Note: the PDK is modified. The flow below ran on ASAP7 with modified .lib files, in which the cells' delays, pin capacitances and power were randomly rescaled. The results are therefore not those of the original ASAP7. The other PDK files (.lef, .gds, wire RC) are unchanged.

$ cat src/rtl/snake_pkg.sv
// Shared encodings for the snake sequencer and mover: directions, FSM states, playfield size.
// Latency: none (constants and a pure function).
// Backpressure: not applicable.
package snake_pkg;

    localparam logic [1:0] DIR_LEFT  = 2'b00;
    localparam logic [1:0] DIR_RIGHT = 2'b01;
    localparam logic [1:0] DIR_UP    = 2'b10;
    localparam logic [1:0] DIR_DOWN  = 2'b11;

    localparam int WIDTH  = 32;
    localparam int HEIGHT = 24;
    localparam int CELLS  = WIDTH * HEIGHT;

    typedef enum logic [2:0] {
        ST_IDLE = 3'd0,
        ST_RUN  = 3'd1,
        ST_EVAL = 3'd2,
        ST_FOOD = 3'd3,
        ST_DEAD = 3'd4
    } state_t;

    // Opposite directions share the axis bit and differ in the sign bit.
    function automatic logic is_reverse(input logic [1:0] a, input logic [1:0] b);
        return (a[1] == b[1]) && (a[0] != b[0]);
    endfunction

endpackage

$ cat src/rtl/snake_lfsr.sv
// 10-bit Fibonacci LFSR (taps 10,7) that advances one position per enabled cycle.
// Latency: value reflects the advance on the clock after en.
// Backpressure: none; en simply holds the state when low.
module snake_lfsr #(
    parameter logic [9:0] seed = 10'h2A5
) (
    input  logic       clk,
    input  logic       rst_n,
    input  logic       en,
    output logic [9:0] value
);

    logic [9:0] lfsr_q;
    logic [9:0] lfsr_d;

    always_comb begin
        lfsr_d = lfsr_q;
        if (en) begin
            lfsr_d = {lfsr_q[8:0], lfsr_q[9] ^ lfsr_q[6]};
        end
    end

    always_ff @(posedge clk or negedge rst_n) begin
        if (!rst_n) begin
            lfsr_q <= seed;
        end else begin
            lfsr_q <= lfsr_d;
        end
    end

    assign value = lfsr_q;

endmodule

$ cat src/rtl/snake_ctrl.sv
// Snake game sequencer: step strobe, direction filter, length/score, food placement FSM.
// Latency: step every tick_div RUN cycles; mover results sampled 2 cycles after step.
// Backpressure: none; FOOD retries a new LFSR candidate each cycle until one is accepted.
module snake_ctrl
    import snake_pkg::*;
#(
    parameter int         max_len   = 16,
    parameter int         num_len   = 10,
    parameter int         init_len  = 5,
    parameter int         tick_div  = 25000000,
    parameter int         food_init = 100,
    parameter logic [9:0] lfsr_seed = 10'h2A5
) (
    input  logic               clk,
    input  logic               rst_n,
    input  logic               start,
    input  logic               dir_valid,
    input  logic [1:0]         dir_req,
    input  logic [num_len-1:0] head_pos,
    input  logic               should_stop,
    output logic               step,
    output logic [1:0]         di,
    output logic [3:0]         len,
    output logic [num_len-1:0] food_pos,
    output logic [7:0]         score,
    output logic [2:0]         game_state
);

    localparam int TW = (tick_div > 1) ? $clog2(tick_div) : 1;

    state_t             state_q, state_d;
    logic               step_q, step_d;
    logic [1:0]         di_q, di_d;
    logic [1:0]         pend_q, pend_d;
    logic [3:0]         len_q, len_d;
    logic [num_len-1:0] food_q, food_d;
    logic [7:0]         score_q, score_d;
    logic [TW-1:0]      tick_q, tick_d;
    logic               settle_q, settle_d;

    logic               lfsr_en;
    logic [9:0]         lfsr_val;
    logic               food_ok;

    snake_lfsr #(
        .seed (lfsr_seed)
    ) u_lfsr (
        .clk   (clk),
        .rst_n (rst_n),
        .en    (lfsr_en),
        .value (lfsr_val)
    );

    assign food_ok = (lfsr_val < 10'(CELLS)) && (num_len'(lfsr_val) != head_pos);

    always_comb begin
        state_d  = state_q;
        step_d   = 1'b0;
        di_d     = di_q;
        pend_d   = pend_q;
        len_d    = len_q;
        food_d   = food_q;
        score_d  = score_q;
        tick_d   = tick_q;
        settle_d = settle_q;
        lfsr_en  = 1'b0;

        if (dir_valid && (state_q == ST_RUN || state_q == ST_EVAL || state_q == ST_FOOD)
                && !is_reverse(dir_req, di_q)) begin
            pend_d = dir_req;
        end

        case (state_q)
            ST_IDLE: begin
                if (start) begin
                    tick_d  = '0;
                    state_d = ST_RUN;
                end
            end
            ST_RUN: begin
                if (tick_q == TW'(tick_div - 1)) begin
                    tick_d   = '0;
                    step_d   = 1'b1;
                    di_d     = pend_q;
                    settle_d = 1'b0;
                    state_d  = ST_EVAL;
                end else begin
                    tick_d = tick_q + 1'b1;
                end
            end
            // First EVAL cycle overlaps the step pulse; the mover head is trusted on the second.
            ST_EVAL: begin
                if (!settle_q) begin
                    settle_d = 1'b1;
                end else begin
                    settle_d = 1'b0;
                    if (should_stop) begin
                        state_d = ST_DEAD;
                    end else if (head_pos == food_q) begin
                        if (len_q < 4'(max_len - 1)) begin
                            len_d = len_q + 4'd1;
                        end
                        if (score_q != 8'hFF) begin
                            score_d = score_q + 8'd1;
                        end
                        state_d = ST_FOOD;
                    end else begin
                        state_d = ST_RUN;
                    end
                end
            end
            ST_FOOD: begin
                lfsr_en = 1'b1;
                if (food_ok) begin
                    food_d  = num_len'(lfsr_val);
                    state_d = ST_RUN;
                end
            end
            ST_DEAD: begin
                if (start) begin
                    di_d    = DIR_RIGHT;
                    pend_d  = DIR_RIGHT;
                    len_d   = 4'(init_len);
                    food_d  = num_len'(food_init);
                    score_d = '0;
                    tick_d  = '0;
                    state_d = ST_IDLE;
                end
            end
            default: begin
                state_d = ST_IDLE;
            end
        endcase
    end

    always_ff @(posedge clk or negedge rst_n) begin
        if (!rst_n) begin
            state_q  <= ST_IDLE;
            step_q   <= 1'b0;
            di_q     <= DIR_RIGHT;
            pend_q   <= DIR_RIGHT;
            len_q    <= 4'(init_len);
            food_q   <= num_len'(food_init);
            score_q  <= '0;
            tick_q   <= '0;
            settle_q <= 1'b0;
        end else begin
            state_q  <= state_d;
            step_q   <= step_d;
            di_q     <= di_d;
            pend_q   <= pend_d;
            len_q    <= len_d;
            food_q   <= food_d;
            score_q  <= score_d;
            tick_q   <= tick_d;
            settle_q <= settle_d;
        end
    end

    assign step       = step_q;
    assign di         = di_q;
    assign len        = len_q;
    assign food_pos   = food_q;
    assign score      = score_q;
    assign game_state = state_q;

endmodule

$ cat config.mk
export PLATFORM = asap7
export DESIGN_NAME = snake_ctrl
export DESIGN_NICKNAME = d
export VERILOG_FILES = /design/src/rtl/snake_pkg.sv /design/src/rtl/snake_lfsr.sv /design/src/rtl/snake_ctrl.sv
export SDC_FILE = /design/constraint.sdc
export NUM_CORES = 1
export LEC_CHECK = 0
export BC_NLDM_LIB_FILES = /design/modified/asap7sc7p5t_AO_RVT_FF_nldm_211120.lib /design/modified/asap7sc7p5t_INVBUF_RVT_FF_nldm_220122.lib /design/modified/asap7sc7p5t_OA_RVT_FF_nldm_211120.lib /design/modified/asap7sc7p5t_SIMPLE_RVT_FF_nldm_211120.lib /design/modified/asap7sc7p5t_SEQ_RVT_FF_nldm_220123.lib
export CAP_MARGIN = 25
export CORE_MARGIN = 1.2
export CORE_UTILIZATION = 45
export CORNER = BC
export CTS_CLUSTER_DIAMETER = 25
export CTS_CLUSTER_SIZE = 30
export DETAILED_ROUTE_END_ITERATION = 8
export DONT_BUFFER_PORTS = 1
export SETUP_SLACK_MARGIN = 10.0
export SYNTH_ARGS = -nofsm -noshare
export SYNTH_HDL_FRONTEND = slang
export SYNTH_SLANG_ARGS = --single-unit
$ cat constraint.sdc
# times in ps, capacitances in fF
create_clock -name clk -period 330 [get_ports clk]
set_input_delay 49.5 -clock clk [delete_from_list [all_inputs] [get_ports clk]]
set_output_delay 49.5 -clock clk [all_outputs]
set_load 2 [all_outputs]
$ cat asap7_excerpts/config.mk
# Some lines of asap7/config.mk
# The design's config.mk overrides what is set with ?=.
export DONT_USE_CELLS          = *x1p*_ASAP7* *xp*_ASAP7*
export DONT_USE_CELLS          += SDF* ICG*
export IO_PLACER_H             ?= M4
export IO_PLACER_V             ?= M5
export PLACE_DENSITY ?= 0.60
export MIN_ROUTING_LAYER       ?= M2
export MIN_CLK_ROUTING_LAYER   ?= M4
export MAX_ROUTING_LAYER       ?= M7
$ cat asap7_excerpts/tech.lef
# Some lines of asap7/lef/asap7_tech_1x_201209.lef
LAYER M1
  TYPE ROUTING ;
  DIRECTION VERTICAL ;
  PITCH 0.036 ;
  WIDTH 0.018 ;
END M1
LAYER M2
  TYPE ROUTING ;
  DIRECTION HORIZONTAL ;
  WIDTH 0.018 ;
  PITCH 0.045 0.036 ;
END M2
LAYER M3
  TYPE ROUTING ;
  DIRECTION VERTICAL ;
  PITCH 0.036 ;
  WIDTH 0.018 ;
END M3
LAYER M4
  TYPE ROUTING ;
  DIRECTION HORIZONTAL ;
  PITCH 0.048 ;
  WIDTH 0.024 ;
END M4
LAYER M5
  TYPE ROUTING ;
  DIRECTION VERTICAL ;
  PITCH 0.048 ;
  WIDTH 0.024 ;
END M5
LAYER M6
  TYPE ROUTING ;
  DIRECTION HORIZONTAL ;
  PITCH 0.064 ;
  WIDTH 0.032 ;
END M6
LAYER M7
  TYPE ROUTING ;
  DIRECTION VERTICAL ;
  PITCH 0.064 ;
  WIDTH 0.032 ;
  TYPE ROUTING ;
  DIRECTION VERTICAL ;
END M7
# Some lines of asap7/lef/asap7sc7p5t_28_R_1x_220121a.lef
SITE asap7sc7p5t
  CLASS CORE ;
  SIZE 0.054 BY 0.270 ;
END asap7sc7p5t
$ cat asap7_excerpts/setRC.tcl
# Some lines of asap7/setRC.tcl
# kohm/um and fF/um, for estimates until the routed wires are extracted.
set_layer_rc -layer M2 -resistance 4.62311E-02 -capacitance 1.84542E-01
set_layer_rc -layer M3 -resistance 3.63251E-02 -capacitance 1.53955E-01
set_layer_rc -layer M4 -resistance 2.03083E-02 -capacitance 1.89434E-01
set_layer_rc -layer M5 -resistance 1.93005E-02 -capacitance 1.71593E-01
set_layer_rc -layer M6 -resistance 1.18619E-02 -capacitance 1.76146E-01
set_layer_rc -layer M7 -resistance 1.25311E-02 -capacitance 1.47030E-01
set_wire_rc -signal -resistance 3.23151E-02 -capacitance 1.73323E-01
set_wire_rc -clock -resistance 5.13971E-02 -capacitance 1.44549E-01
$ cat asap7_excerpts/modified/cells.lib
/* Modified .lib (not the original ASAP7 values) */
/* An excerpt, not the whole library; the values are the modified ones that the flow read. It holds,
   for a selection of cell families, the type with the most instances after synthesis of run 1. It
   also covers part of the worst setup path after layout of run 1. Delay tables are given for some
   arcs of that path, cut to the rows and columns near its slews and loads. Where several tables fit
   an arc's edges, the slowest sets its delay; tables that set no delay on this path are left out.
   Further tables are examples, with their first few index points only. All files have the units and
   conditions of the first. Other cells, attributes and tables are omitted. */
/* /design/modified/asap7sc7p5t_AO_RVT_FF_nldm_211120.lib (modified) */
library (asap7sc7p5t_AO_RVT_FF_nldm_211120) {
  delay_model : table_lookup;
  capacitive_load_unit (1,ff);
  leakage_power_unit : "1pW";
  time_unit : "1ps";
  voltage_unit : "1V";
  input_threshold_pct_fall : 50;
  input_threshold_pct_rise : 50;
  nom_voltage : 0.77;
  output_threshold_pct_fall : 50;
  output_threshold_pct_rise : 50;
  slew_lower_threshold_pct_fall : 10;
  slew_lower_threshold_pct_rise : 10;
  slew_upper_threshold_pct_fall : 90;
  slew_upper_threshold_pct_rise : 90;
  lu_table_template (delay_template_7x7_x1) {
    variable_1 : input_net_transition;
    variable_2 : total_output_net_capacitance;
  }
  cell (AO21x1_ASAP7_75t_R) {
    area : 0.08748;
    leakage_power () {
      value : 36.9068;
    }
    pin (Y) {
      direction : output;
      function : "(A1 * A2) + (B)";
      timing () {
        related_pin : "A1";
        timing_sense : positive_unate;
        timing_type : combinational;
        cell_rise (delay_template_7x7_x1) {
          index_1 ("5, 10, 20");
          index_2 ("0.72, 1.44, 2.88");
          values ( \
            "11.5672, 13.7011, 17.5232", \
            "12.3908, 14.5282, 18.3452", \
            "13.7545, 15.9309, 19.7886" \
          );
        }
      }
    }
    pin (A1) {
      direction : input;
      capacitance : 0.496006;
      rise_capacitance : 0.496006;
      fall_capacitance : 0.489278;
    }
    pin (A2) {
      direction : input;
      capacitance : 0.507338;
      rise_capacitance : 0.507338;
      fall_capacitance : 0.507201;
    }
    pin (B) {
      direction : input;
      capacitance : 0.50757;
      rise_capacitance : 0.501454;
      fall_capacitance : 0.50757;
    }
  }
}
/* /design/modified/asap7sc7p5t_INVBUF_RVT_FF_nldm_220122.lib (modified) */
library (asap7sc7p5t_INVBUF_RVT_FF_nldm_211120) {
  lu_table_template (delay_template_7x7_x1) {
    variable_1 : input_net_transition;
    variable_2 : total_output_net_capacitance;
  }
  power_lut_template (power_template_7x7_x1) {
    variable_1 : input_transition_time;
    variable_2 : total_output_net_capacitance;
  }
  cell (BUFx2_ASAP7_75t_R) {
    area : 0.0729;
    leakage_power () {
      value : 49.5778;
    }
    pin (Y) {
      direction : output;
      function : "A";
    }
    pin (A) {
      direction : input;
      capacitance : 0.455863;
      rise_capacitance : 0.455863;
      fall_capacitance : 0.455598;
    }
  }
  cell (BUFx4f_ASAP7_75t_R) {
    area : 0.11664;
    pin (Y) {
      direction : output;
      function : "A";
      timing () {
        related_pin : "A";
        timing_sense : positive_unate;
        timing_type : combinational;
        cell_fall (delay_template_7x7_x1) {
          index_1 ("20, 40, 80, 160");
          index_2 ("5.76, 11.52");
          values ( \
            "30.9516, 36.8903", \
            "38.3463, 44.4626", \
            "48.6587, 55.0615", \
            "63.0017, 69.8044" \
          );
        }
      }
    }
    pin (A) {
      direction : input;
      capacitance : 0.861061;
      rise_capacitance : 0.861061;
      fall_capacitance : 0.860618;
    }
  }
  cell (INVx1_ASAP7_75t_R) {
    area : 0.04374;
    leakage_power () {
      value : 21.5267;
    }
    pin (Y) {
      direction : output;
      function : "!A";
      timing () {
        related_pin : "A";
        timing_sense : negative_unate;
        timing_type : combinational;
        cell_rise (delay_template_7x7_x1) {
          index_1 ("5, 10, 20");
          index_2 ("0.72, 1.44, 2.88");
          values ( \
            "6.641, 9.16615, 14.1108", \
            "8.53086, 11.3164, 16.2388", \
            "11.2054, 14.9054, 20.7358" \
          );
        }
      }
      internal_power () {
        related_pin : "A";
        rise_power (power_template_7x7_x1) {
          index_1 ("5, 10");
          index_2 ("0.72, 1.44");
          values ( \
            "0.198265, 0.204194", \
            "0.190895, 0.194464" \
          );
        }
      }
    }
    pin (A) {
      direction : input;
      capacitance : 0.64953;
      rise_capacitance : 0.649494;
      fall_capacitance : 0.64953;
    }
  }
}
/* /design/modified/asap7sc7p5t_OA_RVT_FF_nldm_211120.lib (modified) */
library (asap7sc7p5t_OA_RVT_FF_nldm_211120) {
  lu_table_template (delay_template_7x7_x1) {
    variable_1 : input_net_transition;
    variable_2 : total_output_net_capacitance;
  }
  cell (OA211x2_ASAP7_75t_R) {
    area : 0.11664;
    leakage_power () {
      value : 84.5999;
    }
    pin (Y) {
      direction : output;
      function : "(A1 * B * C) + (A2 * B * C)";
    }
    pin (A1) {
      direction : input;
      capacitance : 0.503284;
      rise_capacitance : 0.499074;
      fall_capacitance : 0.503284;
    }
    pin (A2) {
      direction : input;
      capacitance : 0.53049;
      rise_capacitance : 0.530162;
      fall_capacitance : 0.53049;
    }
    pin (B) {
      direction : input;
      capacitance : 0.406426;
      rise_capacitance : 0.406426;
      fall_capacitance : 0.400171;
    }
    pin (C) {
      direction : input;
      capacitance : 0.415953;
      rise_capacitance : 0.415953;
      fall_capacitance : 0.408402;
    }
  }
  cell (OA22x2_ASAP7_75t_R) {
    area : 0.1458;
    pin (Y) {
      direction : output;
      function : "(A1 * B1) + (A1 * B2) + (A2 * B1) + (A2 * B2)";
      timing () {
        related_pin : "B1";
        timing_sense : positive_unate;
        timing_type : combinational;
        when : "(A1 * A2 * !B2)";
        cell_fall (delay_template_7x7_x1) {
          index_1 ("5, 10");
          index_2 ("1.44, 2.88, 5.76");
          values ( \
            "28.887, 32.7327, 39.0887", \
            "30.6341, 34.4841, 40.8463" \
          );
        }
      }
    }
    pin (A1) {
      direction : input;
      capacitance : 0.568057;
      rise_capacitance : 0.560947;
      fall_capacitance : 0.568057;
    }
    pin (A2) {
      direction : input;
      capacitance : 0.60412;
      rise_capacitance : 0.603838;
      fall_capacitance : 0.60412;
    }
    pin (B1) {
      direction : input;
      capacitance : 0.523779;
      rise_capacitance : 0.523779;
      fall_capacitance : 0.523458;
    }
    pin (B2) {
      direction : input;
      capacitance : 0.574932;
      rise_capacitance : 0.574932;
      fall_capacitance : 0.568808;
    }
  }
}
/* /design/modified/asap7sc7p5t_SIMPLE_RVT_FF_nldm_211120.lib (modified) */
library (asap7sc7p5t_SIMPLE_RVT_FF_nldm_250407) {
  lu_table_template (delay_template_7x7) {
    variable_1 : input_net_transition;
    variable_2 : total_output_net_capacitance;
  }
  power_lut_template (power_template_7x7) {
    variable_1 : input_transition_time;
    variable_2 : total_output_net_capacitance;
  }
  cell (AND2x2_ASAP7_75t_R) {
    area : 0.08748;
    cell_leakage_power : 53.9198;
    leakage_power () {
      value : 53.9198;
    }
    pin (Y) {
      direction : output;
      function : "(A * B)";
    }
    pin (A) {
      direction : input;
      capacitance : 0.390214;
      rise_capacitance : 0.390214;
      fall_capacitance : 0.382423;
    }
    pin (B) {
      direction : input;
      capacitance : 0.398138;
      rise_capacitance : 0.397536;
      fall_capacitance : 0.398138;
    }
  }
  cell (AND4x1_ASAP7_75t_R) {
    area : 0.10206;
    pin (Y) {
      direction : output;
      function : "(A * B * C * D)";
      timing () {
        related_pin : "C";
        timing_sense : positive_unate;
        timing_type : combinational;
        cell_fall (delay_template_7x7) {
          index_1 ("10, 20, 40");
          index_2 ("0.72, 1.44");
          values ( \
            "13.3605, 15.3389", \
            "16.2905, 18.2951", \
            "20.3552, 22.4337" \
          );
        }
      }
    }
    pin (A) {
      direction : input;
      capacitance : 0.453737;
      rise_capacitance : 0.452908;
      fall_capacitance : 0.453737;
    }
    pin (B) {
      direction : input;
      capacitance : 0.423563;
      rise_capacitance : 0.423563;
      fall_capacitance : 0.416288;
    }
    pin (C) {
      direction : input;
      capacitance : 0.422357;
      rise_capacitance : 0.422357;
      fall_capacitance : 0.414436;
    }
    pin (D) {
      direction : input;
      capacitance : 0.434739;
      rise_capacitance : 0.434739;
      fall_capacitance : 0.426315;
    }
  }
  cell (NAND2x1_ASAP7_75t_R) {
    area : 0.08748;
    cell_leakage_power : 53.3066;
    leakage_power () {
      value : 53.3066;
    }
    pin (Y) {
      direction : output;
      function : "(!A) + (!B)";
      timing () {
        related_pin : "A";
        timing_sense : negative_unate;
        timing_type : combinational;
        cell_rise (delay_template_7x7) {
          index_1 ("5, 10, 20");
          index_2 ("0.72, 1.44, 2.88");
          values ( \
            "10.2365, 12.8795, 18.0171", \
            "12.4001, 15.0588, 20.2314", \
            "16.2285, 19.392, 24.7685" \
          );
        }
      }
    }
    pin (A) {
      direction : input;
      capacitance : 0.906343;
      rise_capacitance : 0.906343;
      fall_capacitance : 0.87806;
    }
    pin (B) {
      direction : input;
      capacitance : 0.907662;
      rise_capacitance : 0.90631;
      fall_capacitance : 0.907662;
    }
  }
  cell (NOR2x1_ASAP7_75t_R) {
    area : 0.08748;
    cell_leakage_power : 35.7809;
    leakage_power () {
      value : 35.7809;
    }
    pin (Y) {
      direction : output;
      function : "(!A * !B)";
      timing () {
        related_pin : "A";
        timing_sense : negative_unate;
        timing_type : combinational;
        cell_rise (delay_template_7x7) {
          index_1 ("5, 10, 20");
          index_2 ("0.72, 1.44");
          values ( \
            "11.4636, 14.6553", \
            "13.5227, 16.8162", \
            "16.1755, 20.1023" \
          );
        }
      }
    }
    pin (A) {
      direction : input;
      capacitance : 1.05676;
      rise_capacitance : 1.02117;
      fall_capacitance : 1.05676;
    }
    pin (B) {
      direction : input;
      capacitance : 1.07106;
      rise_capacitance : 1.07106;
      fall_capacitance : 1.06916;
    }
  }
  cell (OR3x1_ASAP7_75t_R) {
    area : 0.08748;
    cell_leakage_power : 35.6753;
    leakage_power () {
      value : 35.6753;
    }
    pin (Y) {
      direction : output;
      function : "(A) + (B) + (C)";
    }
    pin (A) {
      direction : input;
      capacitance : 0.653695;
      rise_capacitance : 0.653695;
      fall_capacitance : 0.652467;
    }
    pin (B) {
      direction : input;
      capacitance : 0.613187;
      rise_capacitance : 0.60146;
      fall_capacitance : 0.613187;
    }
    pin (C) {
      direction : input;
      capacitance : 0.646268;
      rise_capacitance : 0.633163;
      fall_capacitance : 0.646268;
    }
  }
  cell (OR4x2_ASAP7_75t_R) {
    area : 0.11664;
    pin (Y) {
      direction : output;
      function : "(A) + (B) + (C) + (D)";
      timing () {
        related_pin : "D";
        timing_sense : positive_unate;
        timing_type : combinational;
        cell_fall (delay_template_7x7) {
          index_1 ("10, 20, 40");
          index_2 ("11.52, 23.04");
          values ( \
            "61.8951, 80.4235", \
            "63.739, 82.287", \
            "67.0539, 85.5973" \
          );
        }
      }
    }
    pin (A) {
      direction : input;
      capacitance : 0.656953;
      rise_capacitance : 0.656953;
      fall_capacitance : 0.655805;
    }
    pin (B) {
      direction : input;
      capacitance : 0.61397;
      rise_capacitance : 0.602273;
      fall_capacitance : 0.61397;
    }
    pin (C) {
      direction : input;
      capacitance : 0.611683;
      rise_capacitance : 0.599487;
      fall_capacitance : 0.611683;
    }
    pin (D) {
      direction : input;
      capacitance : 0.629715;
      rise_capacitance : 0.616013;
      fall_capacitance : 0.629715;
    }
  }
  cell (TIEHIx1_ASAP7_75t_R) {
    area : 0.04374;
    cell_leakage_power : 0.683228;
    leakage_power () {
      value : 0.683228;
    }
    pin (H) {
      direction : output;
      function : "1";
    }
  }
  cell (XOR2x2_ASAP7_75t_R) {
    area : 0.16038;
    cell_leakage_power : 78.86;
    leakage_power () {
      value : 78.86;
    }
    pin (Y) {
      direction : output;
      function : "(A * !B) + (!A * B)";
      timing () {
        related_pin : "A";
        timing_sense : non_unate;
        timing_type : combinational;
        cell_rise (delay_template_7x7) {
          index_1 ("5, 10");
          index_2 ("1.44, 2.88, 5.76");
          values ( \
            "36.3799, 40.4514, 47.3824", \
            "38.6908, 42.7688, 49.6984" \
          );
        }
      }
      internal_power () {
        related_pin : "B";
        rise_power (power_template_7x7) {
          index_1 ("5, 10, 20");
          index_2 ("1.44, 2.88, 5.76");
          values ( \
            "1.56211, 1.57843, 1.60535", \
            "1.54732, 1.56693, 1.58823", \
            "1.53894, 1.55734, 1.5812" \
          );
        }
      }
    }
    pin (A) {
      direction : input;
      capacitance : 0.906202;
      rise_capacitance : 0.836034;
      fall_capacitance : 0.906202;
    }
    pin (B) {
      direction : input;
      capacitance : 0.984383;
      rise_capacitance : 0.984383;
      fall_capacitance : 0.978432;
    }
  }
}
/* /design/modified/asap7sc7p5t_SEQ_RVT_FF_nldm_220123.lib (modified) */
library (asap7sc7p5t_SEQ_RVT_FF_nldm_220123) {
  lu_table_template (delay_template_7x7) {
    variable_1 : input_net_transition;
    variable_2 : total_output_net_capacitance;
  }
  power_lut_template (passive_power_template_7x1) {
    variable_1 : input_transition_time;
  }
  cell (DFFASRHQNx1_ASAP7_75t_R) {
    area : 0.37908;
    leakage_power () {
      value : 135.376;
    }
    pin (QN) {
      direction : output;
      function : "IQN";
      timing () {
        related_pin : "CLK";
        timing_sense : non_unate;
        timing_type : rising_edge;
        cell_fall (delay_template_7x7) {
          index_1 ("20, 40, 80");
          index_2 ("1.44, 2.88");
          values ( \
            "57.7583, 65.9178", \
            "63.1077, 71.2553", \
            "70.2133, 78.3656" \
          );
        }
      }
    }
    pin (CLK) {
      direction : input;
      capacitance : 0.472963;
      rise_capacitance : 0.472963;
      fall_capacitance : 0.472781;
      internal_power () {
        when : "(!D * !RESETN * !SETN * !QN)";
        rise_power (passive_power_template_7x1) {
          index_1 ("5, 10");
          values ( \
            "0.29436, 0.290101" \
          );
        }
      }
    }
    pin (D) {
      direction : input;
      capacitance : 0.586023;
      rise_capacitance : 0.586023;
      fall_capacitance : 0.58328;
    }
    pin (RESETN) {
      direction : input;
      capacitance : 0.754734;
      rise_capacitance : 0.754734;
      fall_capacitance : 0.752285;
    }
    pin (SETN) {
      direction : input;
      capacitance : 1.09459;
      rise_capacitance : 1.09238;
      fall_capacitance : 1.09459;
    }
    ff (IQN,IQNN) {
      clear : "!SETN";
      clocked_on : "CLK";
      next_state : "!D";
      preset : "!RESETN";
    }
  }
}
(results with the modified .lib)
## Word level (Yosys, flattened, before mapping)

Index checks and enable logic that the tools add are counted.

| word-level totals | value |
|---|---|
| flip-flop bits (word level) | 66 |
| input bits | 17 |
| word-level logic and storage cells | 95 |

| cells by class | value |
|---|---|
| add/sub/neg operators | 3 |
| $lt $le $gt $ge | 2 |
| eq/ne operators | 20 |
| multiplexer cells | 38 |
| bitwise logic cells | 1 |
| reduce and logical (&&, ||, !) cells | 21 |

Operator list:

| cell | number |
|---|---|
| 25-bit two-way mux | 2 |
| 25-bit case mux with 2 select lines | 1 |
| 8-bit two-way mux | 5 |
| 25-bit by 1-bit adder with 25-bit output (second input constant) | 1 |
| 25-bit equality test (second input constant) | 1 |
| 10-bit two-way mux | 2 |
| 4-bit two-way mux | 5 |
| 10-bit case mux with 2 select lines | 1 |
| 3-bit two-way mux | 6 |
| 8-bit case mux with 2 select lines | 1 |
| 3-bit case mux with 5 select lines | 1 |
| 2-bit two-way mux | 6 |
| 6-bit AND reduction | 2 |
| 10-bit equality test | 1 |
| 10-bit < comparator (second input constant) | 1 |
| 10-bit inequality test | 1 |
| 2-bit by 1-bit inequality test with 1-bit output (second input constant) | 5 |
| 2-bit inequality test (second input constant) | 5 |
| 2-bit nonzero test | 5 |
| 8-bit by 1-bit adder with 8-bit output (second input constant) | 1 |
| 8-bit inequality test (second input constant) | 1 |
| 4-bit case mux with 2 select lines | 1 |
| 3-bit by 2-bit equality test with 1-bit output (second input constant) | 2 |
| 3-bit AND reduction | 2 |
| other kinds (17) | 26 |

## Longest topological paths before layout

Gate-level depths: netlist of run 1.

| logic depth | value |
|---|---|
| depth after elaboration | 8 |
| depth in mapped cells | 8 |
| gate-level depth less buffers | 5 |

## By module

A second synthesis of run 1 with hierarchy kept.

| unflattened totals | value |
|---|---|
| cell total of the unflattened synthesis | 432 |
| area, all modules | 58.889 µm² |

Modules (own cells, without submodules):

| module | times used | cells an instance | area each (µm²) |
|---|---|---|---|
| snake_ctrl | 1 | 388 | 52.196 |
| snake_lfsr | 1 | 44 | 6.692 |

## Worst setup path before layout of run 1

Ideal clock, no wire load.

| path | value |
|---|---|
| path kind | flip-flop to flip-flop |
| start | reg tick_q[0] |
| end | reg di_q[0] (netlist: di[0]) |
| data arrival time | 268.3 ps |
| required time | 310.6 ps |
| path slack | 42.3 ps |
| cell stages (with the launch flop) | 8 |
| buffers on the path | 2 |
| path through | DFFASRHQNx1 > BUFx6f > OR4x1 > OR5x1 > OR4x1 > BUFx3 > OA211x2 > AOI21x1 |

| on the way | value |
|---|---|
| longest elaborated chain between the ends | 3 |

RTL lines:

| item | line | RTL |
|---|---|---|
| start, declared | snake_ctrl.sv:38 | `logic [TW-1:0] tick_q, tick_d;` |
| start signal, assigned | snake_ctrl.sv:155 | `tick_q <= tick_d;` |
| 25-bit equality test | snake_ctrl.sv:81 | `if (tick_q == TW'(tick_div - 1)) begin` |
| 2-bit by 1-bit inequality test with 1-bit output (no source line) | n/a |  |
| 3-bit AND reduction (no source line) | n/a |  |
| end signal, assigned | snake_ctrl.sv:150 | `di_q <= di_d;` |
| end, declared | snake_ctrl.sv:33 | `logic [1:0] di_q, di_d;` |

No other way between the ends.
A chain may end at the register's enable or synchronous reset.

## Final worst setup path of run 1

| path | value |
|---|---|
| start | reg tick_q[19] |
| end | reg tick_q[20] |

| on the way | value |
|---|---|
| longest elaborated chain between the ends | 3 |
| elaborated cells on any way between the ends | 4 |

RTL lines:

| item | line | RTL |
|---|---|---|
| 25-bit by 1-bit adder with 25-bit output / 25-bit equality test (equally long branches) | snake_ctrl.sv:88, snake_ctrl.sv:81 |  |
| 25-bit two-way mux (*) | snake_ctrl.sv:81 |  |
| 25-bit case mux with 2 select lines (*) | snake_ctrl.sv:73 | `case (state_q)` |

Mark *: on every way between the ends. The rest lies on a longest branch, timed or not.

## The excerpt's cells in the synthesized netlist of run 1

Instances and area:

| cell type | number | total area (µm²) |
|---|---|---|
| DFFASRHQNx1 | 66 | 25.019 |
| INVx1 | 62 | 2.712 |
| AND2x2 | 30 | 2.624 |
| OR3x1 | 30 | 2.624 |
| AO21x1 | 26 | 2.274 |
| NOR2x1 | 23 | 2.012 |
| BUFx2 | 23 | 1.677 |
| XOR2x2 | 22 | 3.528 |
| OA211x2 | 18 | 2.100 |
| NAND2x1 | 15 | 1.312 |
| AND4x1 | 11 | 1.123 |
| OA22x2 | 3 | 0.437 |
| BUFx4f | 2 | 0.233 |
| OR4x2 | 1 | 0.117 |
| TIEHIx1 | 1 | 0.044 |
| types not in the excerpt (23) | 143 | 17.146 |
| total | 476 | 64.983 |

## Worst setup path after layout of run 1, arc by arc

Loads are pin plus wire capacitance. Wire resistance can move a delay away from a plain table lookup.

| launch | value |
|---|---|
| path kind | flip-flop to flip-flop |
| clock arrival at the launching flip-flop | 75.4 ps |

Arcs:

| cell type | timing arc | transitions | wire delay to the input (ps) | input slew (ps) | load (fF) | arc delay (ps) | arrival at the output (ps) |
|---|---|---|---|---|---|---|---|
| DFFASRHQNx1 | CLK -> QN | rise -> fall | 0.0 | 28.2 | 2.71 | 67.0 | 142.4 |
| OR4x1 | A -> Y | fall -> fall | 0.2 | 33.9 | 1.37 | 39.3 | 181.9 |
| OR5x1 | D -> Y | fall -> fall | 0.1 | 17.1 | 0.76 | 41.6 | 223.7 |
| OR4x2 | D -> Y | fall -> fall | 0.1 | 14.7 | 12.25 | 62.8 | 286.6 |
| BUFx4f | A -> Y | fall -> fall | 2.4 | 52.1 | 7.26 | 42.6 | 331.6 |
| AND4x1 | C -> Y | fall -> fall | 0.9 | 22.7 | 0.75 | 16.9 | 349.4 |
| OA22x2 | B1 -> Y | fall -> fall | 0.1 | 7.7 | 0.72 | 27.9 | 377.4 |

| end of the path | value |
|---|---|
| data arrival time | 377.4 ps |
| required time | 400.5 ps |
| path slack | 23.1 ps |

(results with the modified .lib)
==> metrics.txt, run 1 <==
max cap viols=0; worst slack at placement=roughly 8.8 ps; wire length on M3=between 600 and 700 um; H-tree depth=3; GRT Residual Overflow=0; drc violations=0; cell area after layout=about 70 um2; Root Buffer=BUFx4; placed cells=a little over 600; M4 WL post-DR=around 95 um; largest net degree at the start of global routing=67; RR Startpoint=tick_q[19]$_DFFE_PN0P_; Synth Instances=476; share of cells above drive strength 1=between 30% and 40%; die height=approximately 14 um; Initial DRT Pass Iterations=3; worst endpoint required time=401 ps; DRT M2 WL=503 um; cell leakage power=approximately 23 nW; Peak Freq=between 3 and 4 GHz; number of global-route vias before repair=between 4k and 5k; TNS Setup=0 ps; Cell Int Power=0.8133 mW; synthesized flop and latch total=66; Overall Power=~1.4 mW; DRT iter0 DRCs=around 100; crit path max fanout=15; clk slew on worst S/H paths=about 30 ps; library cells used by synthesis=38; pwr dens=a little under 20,000 mW/mm2; Async S/R FF share, synth=100.0%; clock latency at the later pin of the worst-skew pair=around 76 ps; Clk pwr share=between 10% and 20%; routed wire length=roughly 1300 um; CTS sink count=66; first-pass GRT wire length=roughly 2100 um; worst hold path type=in2async; Final Hold Fails=0; end of the worst register-to-register path=tick_q[20]$_DFFE_PN0P_; final setup vio count=0; Comb power frac=between 50% and 60%; # rows=43; core area=approximately 140 um2; Final #Nets=approximately 560; Max IR drop VDD=about 0.0051 V; Worst Skew=around 5.1 ps; Top FF cell, synth=DFFASRHQNx1; Crit Path Category=reg2reg; Synth top area share=slightly below 40%; Slew HR=between 50% and 60%; syn avg cell area=roughly 0.14 um2; sequential share of power=a little under 30%; WL/cell=around 2.1 um; CP Capture Type=flop; P&R area growth vs syn=9.760%; port buffer count=0; post-route ant nets=0; Starting Density=a little under half; CTS tree=done; antenna fix cells=0; routed vias=between 4k and 5k; Bufs on Longest Clock Path=2; run status=finished, final reports clean; Post-DP Area=68.74 um2; num ports=45; switching share of power=between 40% and 50%; post-DR vias/cell=7.089; r2r setup slk=~23 ps; sequential element share of the synthesized area=roughly 39%; die area=about 210 um2; final worst slack=~23 ps; RePlAce Congestion=0.5678; post-DP HPWL=944.7 um; Worst Path Arrival=between 300 and 400 ps; Mapped Area=64.98 um2; Final min period=306.9 ps; Worst Max-Slew Pin Slew=131.4 ps; GRT Resource Usage Total=7.927%; Die X=between 10 and 15 um; R2R cell count=6; Num CTS Buffers=9; Slew Limit Fails=0; P_sw=0.5821 mW; leading area contributor after synthesis=DFFASRHQNx1; Synth area leaders=DFFASRHQNx1 (39%), XOR2x2 (5.4%), INVx1 (4.2%); RSZ-0062 raised after global routing=no; period utilisation layout=about 93%; Setup crit start kind=flop; Non-Filler Instances=637; Synth warnings=1
repair_timing:
item / in CTS / in global routing
setup endpoints to repair: 2 / 2
hold buffers: 8 / 2
hold endpoints to repair: 72 / 2
setup buffers: 0 / 2
cell families after synthesis:
group | Yosys count | synth area share [%]
AND/OR/NAND/NOR | 171 | 24.97
AO/OA/AOI/OAI | 111 | 20.98
buffers and inverters | 104 | 9.805
flip-flops | 66 | 38.50
XOR/XNOR | 23 | 5.676
other | 1 | 0.06731
Yosys cell counts (5+ instances only):
library cell,n
AND5x1,6
AND3x1,16
BUFx6f,5
NOR2x1,23
AND4x1,11
AOI21x1,14
INVx1,62
NOR3x1,6
OR3x1,30
NAND2x1,15
BUFx3,11
OR2x2,15
OR5x1,6
OAI21x1,12
OR4x1,10
OA21x2,13
AO31x2,8
AO221x1,5
BUFx2,23
DFFASRHQNx1,66
OA211x2,18
AND2x2,30
AO21x1,26
XOR2x2,22
power groups by stage:
stage	clock network [mW]	logic, mW	registers [mW]
5_1_grt	0.229	0.808	0.417
2_1_floorplan	0	0.715	0.395
6_report	0.214	0.772	0.410
3_3_place_gp	0	0.742	0.419
3_5_place_dp	0	0.749	0.420
4_1_cts	0.218	0.764	0.413
placed cells by master, fill, tap and decap left out, drive strengths merged, types with 2 or more instances in the layout:
cell	instances
AND5	6
OA21	13
AND2	30
OR2	15
DFFASRHQN	66
AND3	16
OA211	18
AND4	11
AO31	8
INV	70
OR4	11
TIEHI	66
NOR3	6
OAI21	12
OR3	30
OA31	2
NAND3	2
XOR2	22
AO32	4
NOR2	23
OA22	3
AO221	5
BUF	44
AOI21	14
AO21	26
NAND2	15
OR5	6
OAI22	2
per-stage QoR:
stage / hold WS (ps) / utilization (%)
global placement: 29.95 / 49.62
detailed placement: 31.82 / 49.62
global route: 1.632 / 51.48
floorplan: 16.23 / -
CTS: 0.3681 / 51.23
finish: 2.843 / 51.48
layer usage:
| metal | vias up | part of all wire (%) | track usage (%) |
|---|---|---|---|
| M1 | 1705 | - | - |
| M2 | 2550 | 38 | 17.32 |
| M3 | 223 | 51 | 16.33 |
| M4 | 38 | 7.2 | 1.962 |
| M5 | 0 | 3.6 | 2.991 |
| M6 | 0 | 0 | 0 |
| M7 | - | 0 | 0 |
flip-flops by register name, indices dropped and copies added (netlist names):
name,flops
len,4
u_lfsr.value,10
food_pos,10
step,1
game_state,3
tick_q,25
settle_q,1
score,8
pend_q,2
di,2
worst max path at each step:
stage | end | cells past startpoint | from | slack (ps)
floorplan | di[0]$_DFFE_PN1P_ | 7 | tick_q[0]$_DFFE_PN0P_ | 42
global placement | tick_q[20]$_DFFE_PN0P_ | 6 | tick_q[19]$_DFFE_PN0P_ | 16
detailed placement | tick_q[20]$_DFFE_PN0P_ | 6 | tick_q[19]$_DFFE_PN0P_ | 9
CTS | len[2]$_DFFE_PN1P_ | 5 | game_state[1]$_DFFE_PN0P_ | 15
global route | tick_q[20]$_DFFE_PN0P_ | 6 | tick_q[19]$_DFFE_PN0P_ | 13
finish | tick_q[20]$_DFFE_PN0P_ | 6 | tick_q[19]$_DFFE_PN0P_ | 23
area by class of cell:
type                    instances  area (um2)
flip-flops and latches         66       25.02
well taps                      86       2.508
fillers                       759       67.23
clock inverters                 7      0.6124
inverters                      63       2.770
clock buffers                   9      0.9185
multi-input cells             305       33.56
repair buffers                 35       3.047
tie cells                      66       2.887
critical path: stages, from the launching register on:
cell and delay [ps]:
DFFASRHQNx1 67, OR4x1 39, OR5x1 42, OR4x2 63, BUFx4f 43, AND4x1 17, OA22x2 28
(Power assumes the default switching activity.)
==> inputs of run 2 (changes only) <==
- CELL_PAD_IN_SITES_DETAIL_PLACEMENT: unset -> 1
- CELL_PAD_IN_SITES_GLOBAL_PLACEMENT: unset -> 2
- PLACE_DENSITY_LB_ADDON: unset -> 0.1
- RECOVER_POWER: unset -> 25
- clock period: 330 -> 380 ps (I/O delays scaled with it)
(results with the modified .lib)
==> metrics.txt, run 2 (same netlist as run 1, synthesis figures left out) <==
most frequent cells in the layout=DFFASRHQNx1 (66), TIEHIx1 (66), INVx1 (62); Post-DP Area=67.43 um2 (-1.9%); max cap viols=0 (unchanged); worst slack at placement=57.68 ps (+48.83 ps); share of cells above drive strength 1=27.68% (-2.8 points); TNS Setup=0 ps (unchanged); RePlAce Congestion=0.5659 (-0.33%); CP Depth=6 (unchanged); core area=138.6 um2 (unchanged); GRT Residual Overflow=0 (unchanged); first-pass GRT wire length=2151 um (+1.6%); antenna fix cells=0 (unchanged); Worst Max-Slew Pin Slew=342.8 ps (+211.4 ps); die area=207.8 um2 (unchanged); Final #Nets=543 (-3.6%); max FFs per register=25 (unchanged); Hold Worst Slack=5.237 ps (+2.394 ps); post-DR vias/cell=7.327 (+3.4%); number of global-route vias before repair=4,170 (+0.80%); GRT Resource Usage Total=8.119% (+0.19 points); R2R cell count=6 (unchanged); CP endpoint=tick_q[20]$_DFFE_PN0P_; Final min period=327.4 ps (+20.49 ps); # rows=43 (unchanged); post-DP HPWL=975.2 um (+3.2%); worst endpoint required time=452 ps (+51 ps); M4 WL post-DR=92 um (-3.2%); H-tree depth=3 (unchanged); Non-Filler Instances=617 (-3.1%); Starting Density=46.90% (unchanged); CP Capture Type=flop; num ports=45 (unchanged); Core Util, Final=50.18% (-1.3 points); port buffer count=0 (unchanged); drc violations=0 (unchanged); wire length on M3=697 um (+3.1%); DRT M2 WL=525 um (+4.4%); Worst Skew=5.139 ps (+0.05208 ps); CP delay by family, top=simple AND/OR/NAND/NOR gates; failing checks=max-slew violations; largest net degree at the start of global routing=67 (unchanged); final worst slack=52.61 ps (+29.51 ps); worst hold path type=in2reg; placed cells=594 (-2.5%); Bufs on Longest Clock Path=2 (unchanged); DRT iter0 DRCs=122 (+21%); Worst Path Arrival=399 ps (+22 ps); Max IR drop VDD=0.003869 V (-24%); Overall Power=1.182 mW (-15%); Die X=14.42 um (unchanged); Final Hold Fails=0 (unchanged); CP max stage delay=66 ps (about the same); Crit-path slowest cell=DFFASRHQNx1; post-route ant nets=0 (unchanged); CP startpoint=tick_q[13]$_DFFE_PN0P_; routed vias=4,521 (+0.11%); clock latency at the later pin of the worst-skew pair=76 ps (about the same); Num CTS Buffers=9 (unchanged); Hold Path Depth=3; die height=14.42 um (unchanged); crit path max fanout=13 (-2); Root Buffer=BUFx4; cell leakage power=21.90 nW (-5.1%); run status=complete, but fails checks; Crit Path Category=reg2reg; pwr dens=17,000 mW/mm2 (-13%); Setup crit start kind=flop; Slew Limit Fails=67 (+67); cell area after layout=69.53 um2 (-2.5%); Buf/Inv on CP=1 (unchanged); final setup vio count=0 (unchanged); CTS tree=done; Reg with most FFs=tick_q; period utilisation layout=86.15% (-6.8 points); r2r setup slk=53 ps (+30 ps); CTS sink count=66 (unchanged); Initial DRT Pass Iterations=4 (+1); Slew HR=-7.116% (-66 points); clk slew on worst S/H paths=28 ps (about the same); end of the worst register-to-register path=tick_q[20]$_DFFE_PN0P_; routed wire length=1367 um (+3.3%); WL/cell=2.216 um (+6.7%); RSZ-0062 raised after global routing=no; RR Startpoint=tick_q[13]$_DFFE_PN0P_; P&R area growth vs syn=7.000%; Peak Freq=3.054 GHz (-6.3%); CP Cell Sequence=OR2x2 -> OR5x1 -> OR4x1 -> BUFx3 -> AND4x1 -> OA22x2
==> run 2: layout make-up <==
type	count	area, um2
clock buffer	11	1.137
sequential	66	25.02
clock inverter	5	0.4520
fill	938	69.02
tie	66	2.887
timing repair buffer	15	1.210
tap	86	2.508
inverter	63	2.770
multi-input combinational	305	33.55
==> run 2: how the worst min path moves through the flow <==
stage | startpoint | to | slack, ps
5_1_grt | start | game_state[2]$_DFFE_PN0P_ | 0.7
3_5_place_dp | rst_n | food_pos[0]$_DFFE_PN0P_ | 37
2_1_floorplan | rst_n | di[0]$_DFFE_PN1P_ | 24
4_1_cts | should_stop | game_state[1]$_DFFE_PN0P_ | 2
3_3_place_gp | rst_n | food_pos[0]$_DFFE_PN0P_ | 36
6_report | start | game_state[2]$_DFFE_PN0P_ | 5
==> run 2: per-layer routing <==
metal  share of wire (%)  global-route usage [%]  vias to the layer above
M7                     0                       0                        -
M6                     0                       0                        0
M5                   3.8                   3.109                        0
M4                   6.7                   1.849                       40
M3                    51                   16.77                      218
M2                    38                   17.82                     2598
M1                     -                       -                     1665
==> run 2: where the power goes <==
group	total [mW]	internal (mW)	switching, mW
clock network	0.191	0.0909	0.0996
registers	0.367	0.285	0.0818
logic	0.624	0.310	0.314
total	1.18	0.686	0.496
==> run 2: repair_timing <==
item,in CTS,in global routing
endpoints found under the hold margin,69,1
setup buffers,0,0
hold buffers,6,1
==> run 2: tightest hold or removal path, cell delays in order <==
cell and delay, ps:
INVx1 7, AO32x1 14, BUFx2 19
==> inputs of run 3 (changes only) <==
- CORE_UTILIZATION: 45 -> 43
- clock period: 380 -> 330 ps (I/O delays scaled with it)
(results with the modified .lib)
==> metrics.txt, run 3 (same netlist as run 1, synthesis figures left out) <==
Die X=14.69 um (+1.9%); drc violations=0 (unchanged); GRT Resource Usage Total=8.255% (+0.14 points); Worst Skew=4.128 ps (-1.011 ps); CTS tree=done; final setup vio count=0 (unchanged); Num CTS Buffers=9 (unchanged); max FFs per register=25 (unchanged); Bufs on Longest Clock Path=2 (unchanged); worst endpoint required time=399 ps (-52 ps); core area=145.0 um2 (+4.6%); Slew Limit Fails=67 (unchanged); setup bufs post-CTS=0 (unchanged); failing checks=max-slew violations; cell leakage power=22.77 nW (+4.0%); CTS sink count=66 (unchanged); max cap viols=0 (unchanged); Worst Max-Slew Pin Slew=372.2 ps (+29.39 ps); period utilisation layout=94.86% (+8.7 points); P&R area growth vs syn=9.109%; GRT Residual Overflow=0 (unchanged); worst hold path type=in2reg; routed wire length=1417 um (+3.7%); CP Capture Type=flop; most frequent cells in the layout=DFFASRHQNx1 (66), TIEHIx1 (66), INVx1 (62); WL/cell=2.235 um (+0.88%); Final #Nets=559 (+2.9%); final worst slack=16.95 ps (-35.67 ps); clk slew on worst S/H paths=25 ps (-3 ps); Starting Density=44.82% (-2.1 points); Overall Power=1.386 mW (+17%); Hold Path Depth=4 (+1); clock latency at the later pin of the worst-skew pair=74 ps (-2 ps); fill count=978 (+4.3%); Initial DRT Pass Iterations=3 (-1); first-pass GRT wire length=2231 um (+3.7%); Final Hold Fails=0 (unchanged); antenna fix cells=0 (unchanged); Reg with most FFs=tick_q; crit path max fanout=12 (-1); post-DR vias/cell=7.144 (-2.5%); die area=215.9 um2 (+3.9%); Hold Worst Slack=4.824 ps (-0.4138 ps); Root Buffer=BUFx4; RSZ-0062 raised after global routing=yes; worst slack at placement=21.86 ps (-35.82 ps); # rows=44 (+2.3%); Post-DP Area=68.86 um2 (+2.1%); Peak Freq=3.194 GHz (+4.6%); Max IR drop VDD=0.003991 V (+3.2%); share of cells above drive strength 1=29.67% (+2.0 points); RePlAce Congestion=0.5572 (-1.5%); cell area after layout=70.90 um2 (+2.0%); die height=14.69 um (+1.9%); Core Util, Final=48.90% (-1.3 points); Setup crit start kind=flop; routed vias=4,529 (+0.18%); DRT iter0 DRCs=86 (-30%); Slew HR=-16.30% (-9.2 points); Non-Filler Instances=634 (+2.8%); num ports=45 (unchanged); placed cells=611 (+2.9%); Final min period=313.1 ps (-14.33 ps); Crit Path Category=reg2reg; post-route ant nets=0 (unchanged); pwr dens=19,550 mW/mm2 (+15%); largest net degree at the start of global routing=67 (unchanged); H-tree depth=3 (unchanged); post-DP HPWL=1023 um (+4.9%); run status=complete, but fails checks; R2R cell count=6 (unchanged); Worst Path Arrival=382 ps (-17 ps); port buffer count=0 (unchanged); TNS Setup=0 ps (unchanged); number of global-route vias before repair=4,337 (+4.0%)
==> run 3: changes by cell type in the layout (fill, tap and decap cells not counted), sizes merged <==
cell,previous run,this run
INV,68,66
BUF,26,43
==> run 3: path summary, 6_finish.rpt <==
kind	start	endpoint	slack [ps]
worst max-delay path	tick_q[19]$_DFFE_PN0P_	tick_q[20]$_DFFE_PN0P_	17
worst min-delay path	dir_valid	pend_q[0]$_DFF_PN1_	5
worst max register to register	tick_q[19]$_DFFE_PN0P_	tick_q[20]$_DFFE_PN0P_	17
worst min register to register	u_lfsr.value[5]$_DFFE_PN1P_	u_lfsr.value[5]$_DFFE_PN1P_	56
max in group asynchronous	rst_n	len[0]$_DFFE_PN1P_	111
min in group asynchronous	rst_n	food_pos[8]$_DFFE_PN0P_	56
==> run 3: repair_timing <==
action / CTS / global route
hold endpoints to repair: 71 / 1
hold buffers: 7 / 1
endpoints found under the setup margin: 0 / 1
==> run 3: cell type report <==
cell class	instances	area, um2	share of cell area (%)
repair buffers	31	2.683	3.784
inverters	63	2.770	3.907
clock buffers	12	1.254	1.768
clock inverters	3	0.1750	0.2468
multi-input cells	305	33.55	47.32
tie cells	66	2.887	4.072
well taps	88	2.566	3.619
flip-flops and latches	66	25.02	35.29
==> run 3: where the power goes <==
group | internal [mW] | switching [mW]
registers | 0.329 | 0.0854
logic | 0.389 | 0.378
clock network | 0.103 | 0.102
total | 0.820 | 0.566
==> run 3: layer usage <==
metal  global-route usage [%]  wire, um  vias up
M3                      17.60       738      164
M7                          0         0        -
M2                      17.31       536     2633
M6                          0         0        0
M5                      2.824        47        0
M4                      2.336        95       36
M1                          -         -     1696
==> run 3: critical path: stages (launching register included) <==
cell and delay [ps]:
DFFASRHQNx1 67, OR4x1 40, OR5x1 42, OR4x1 62, BUFx3 50, AND4x1 18
OA22x2 27
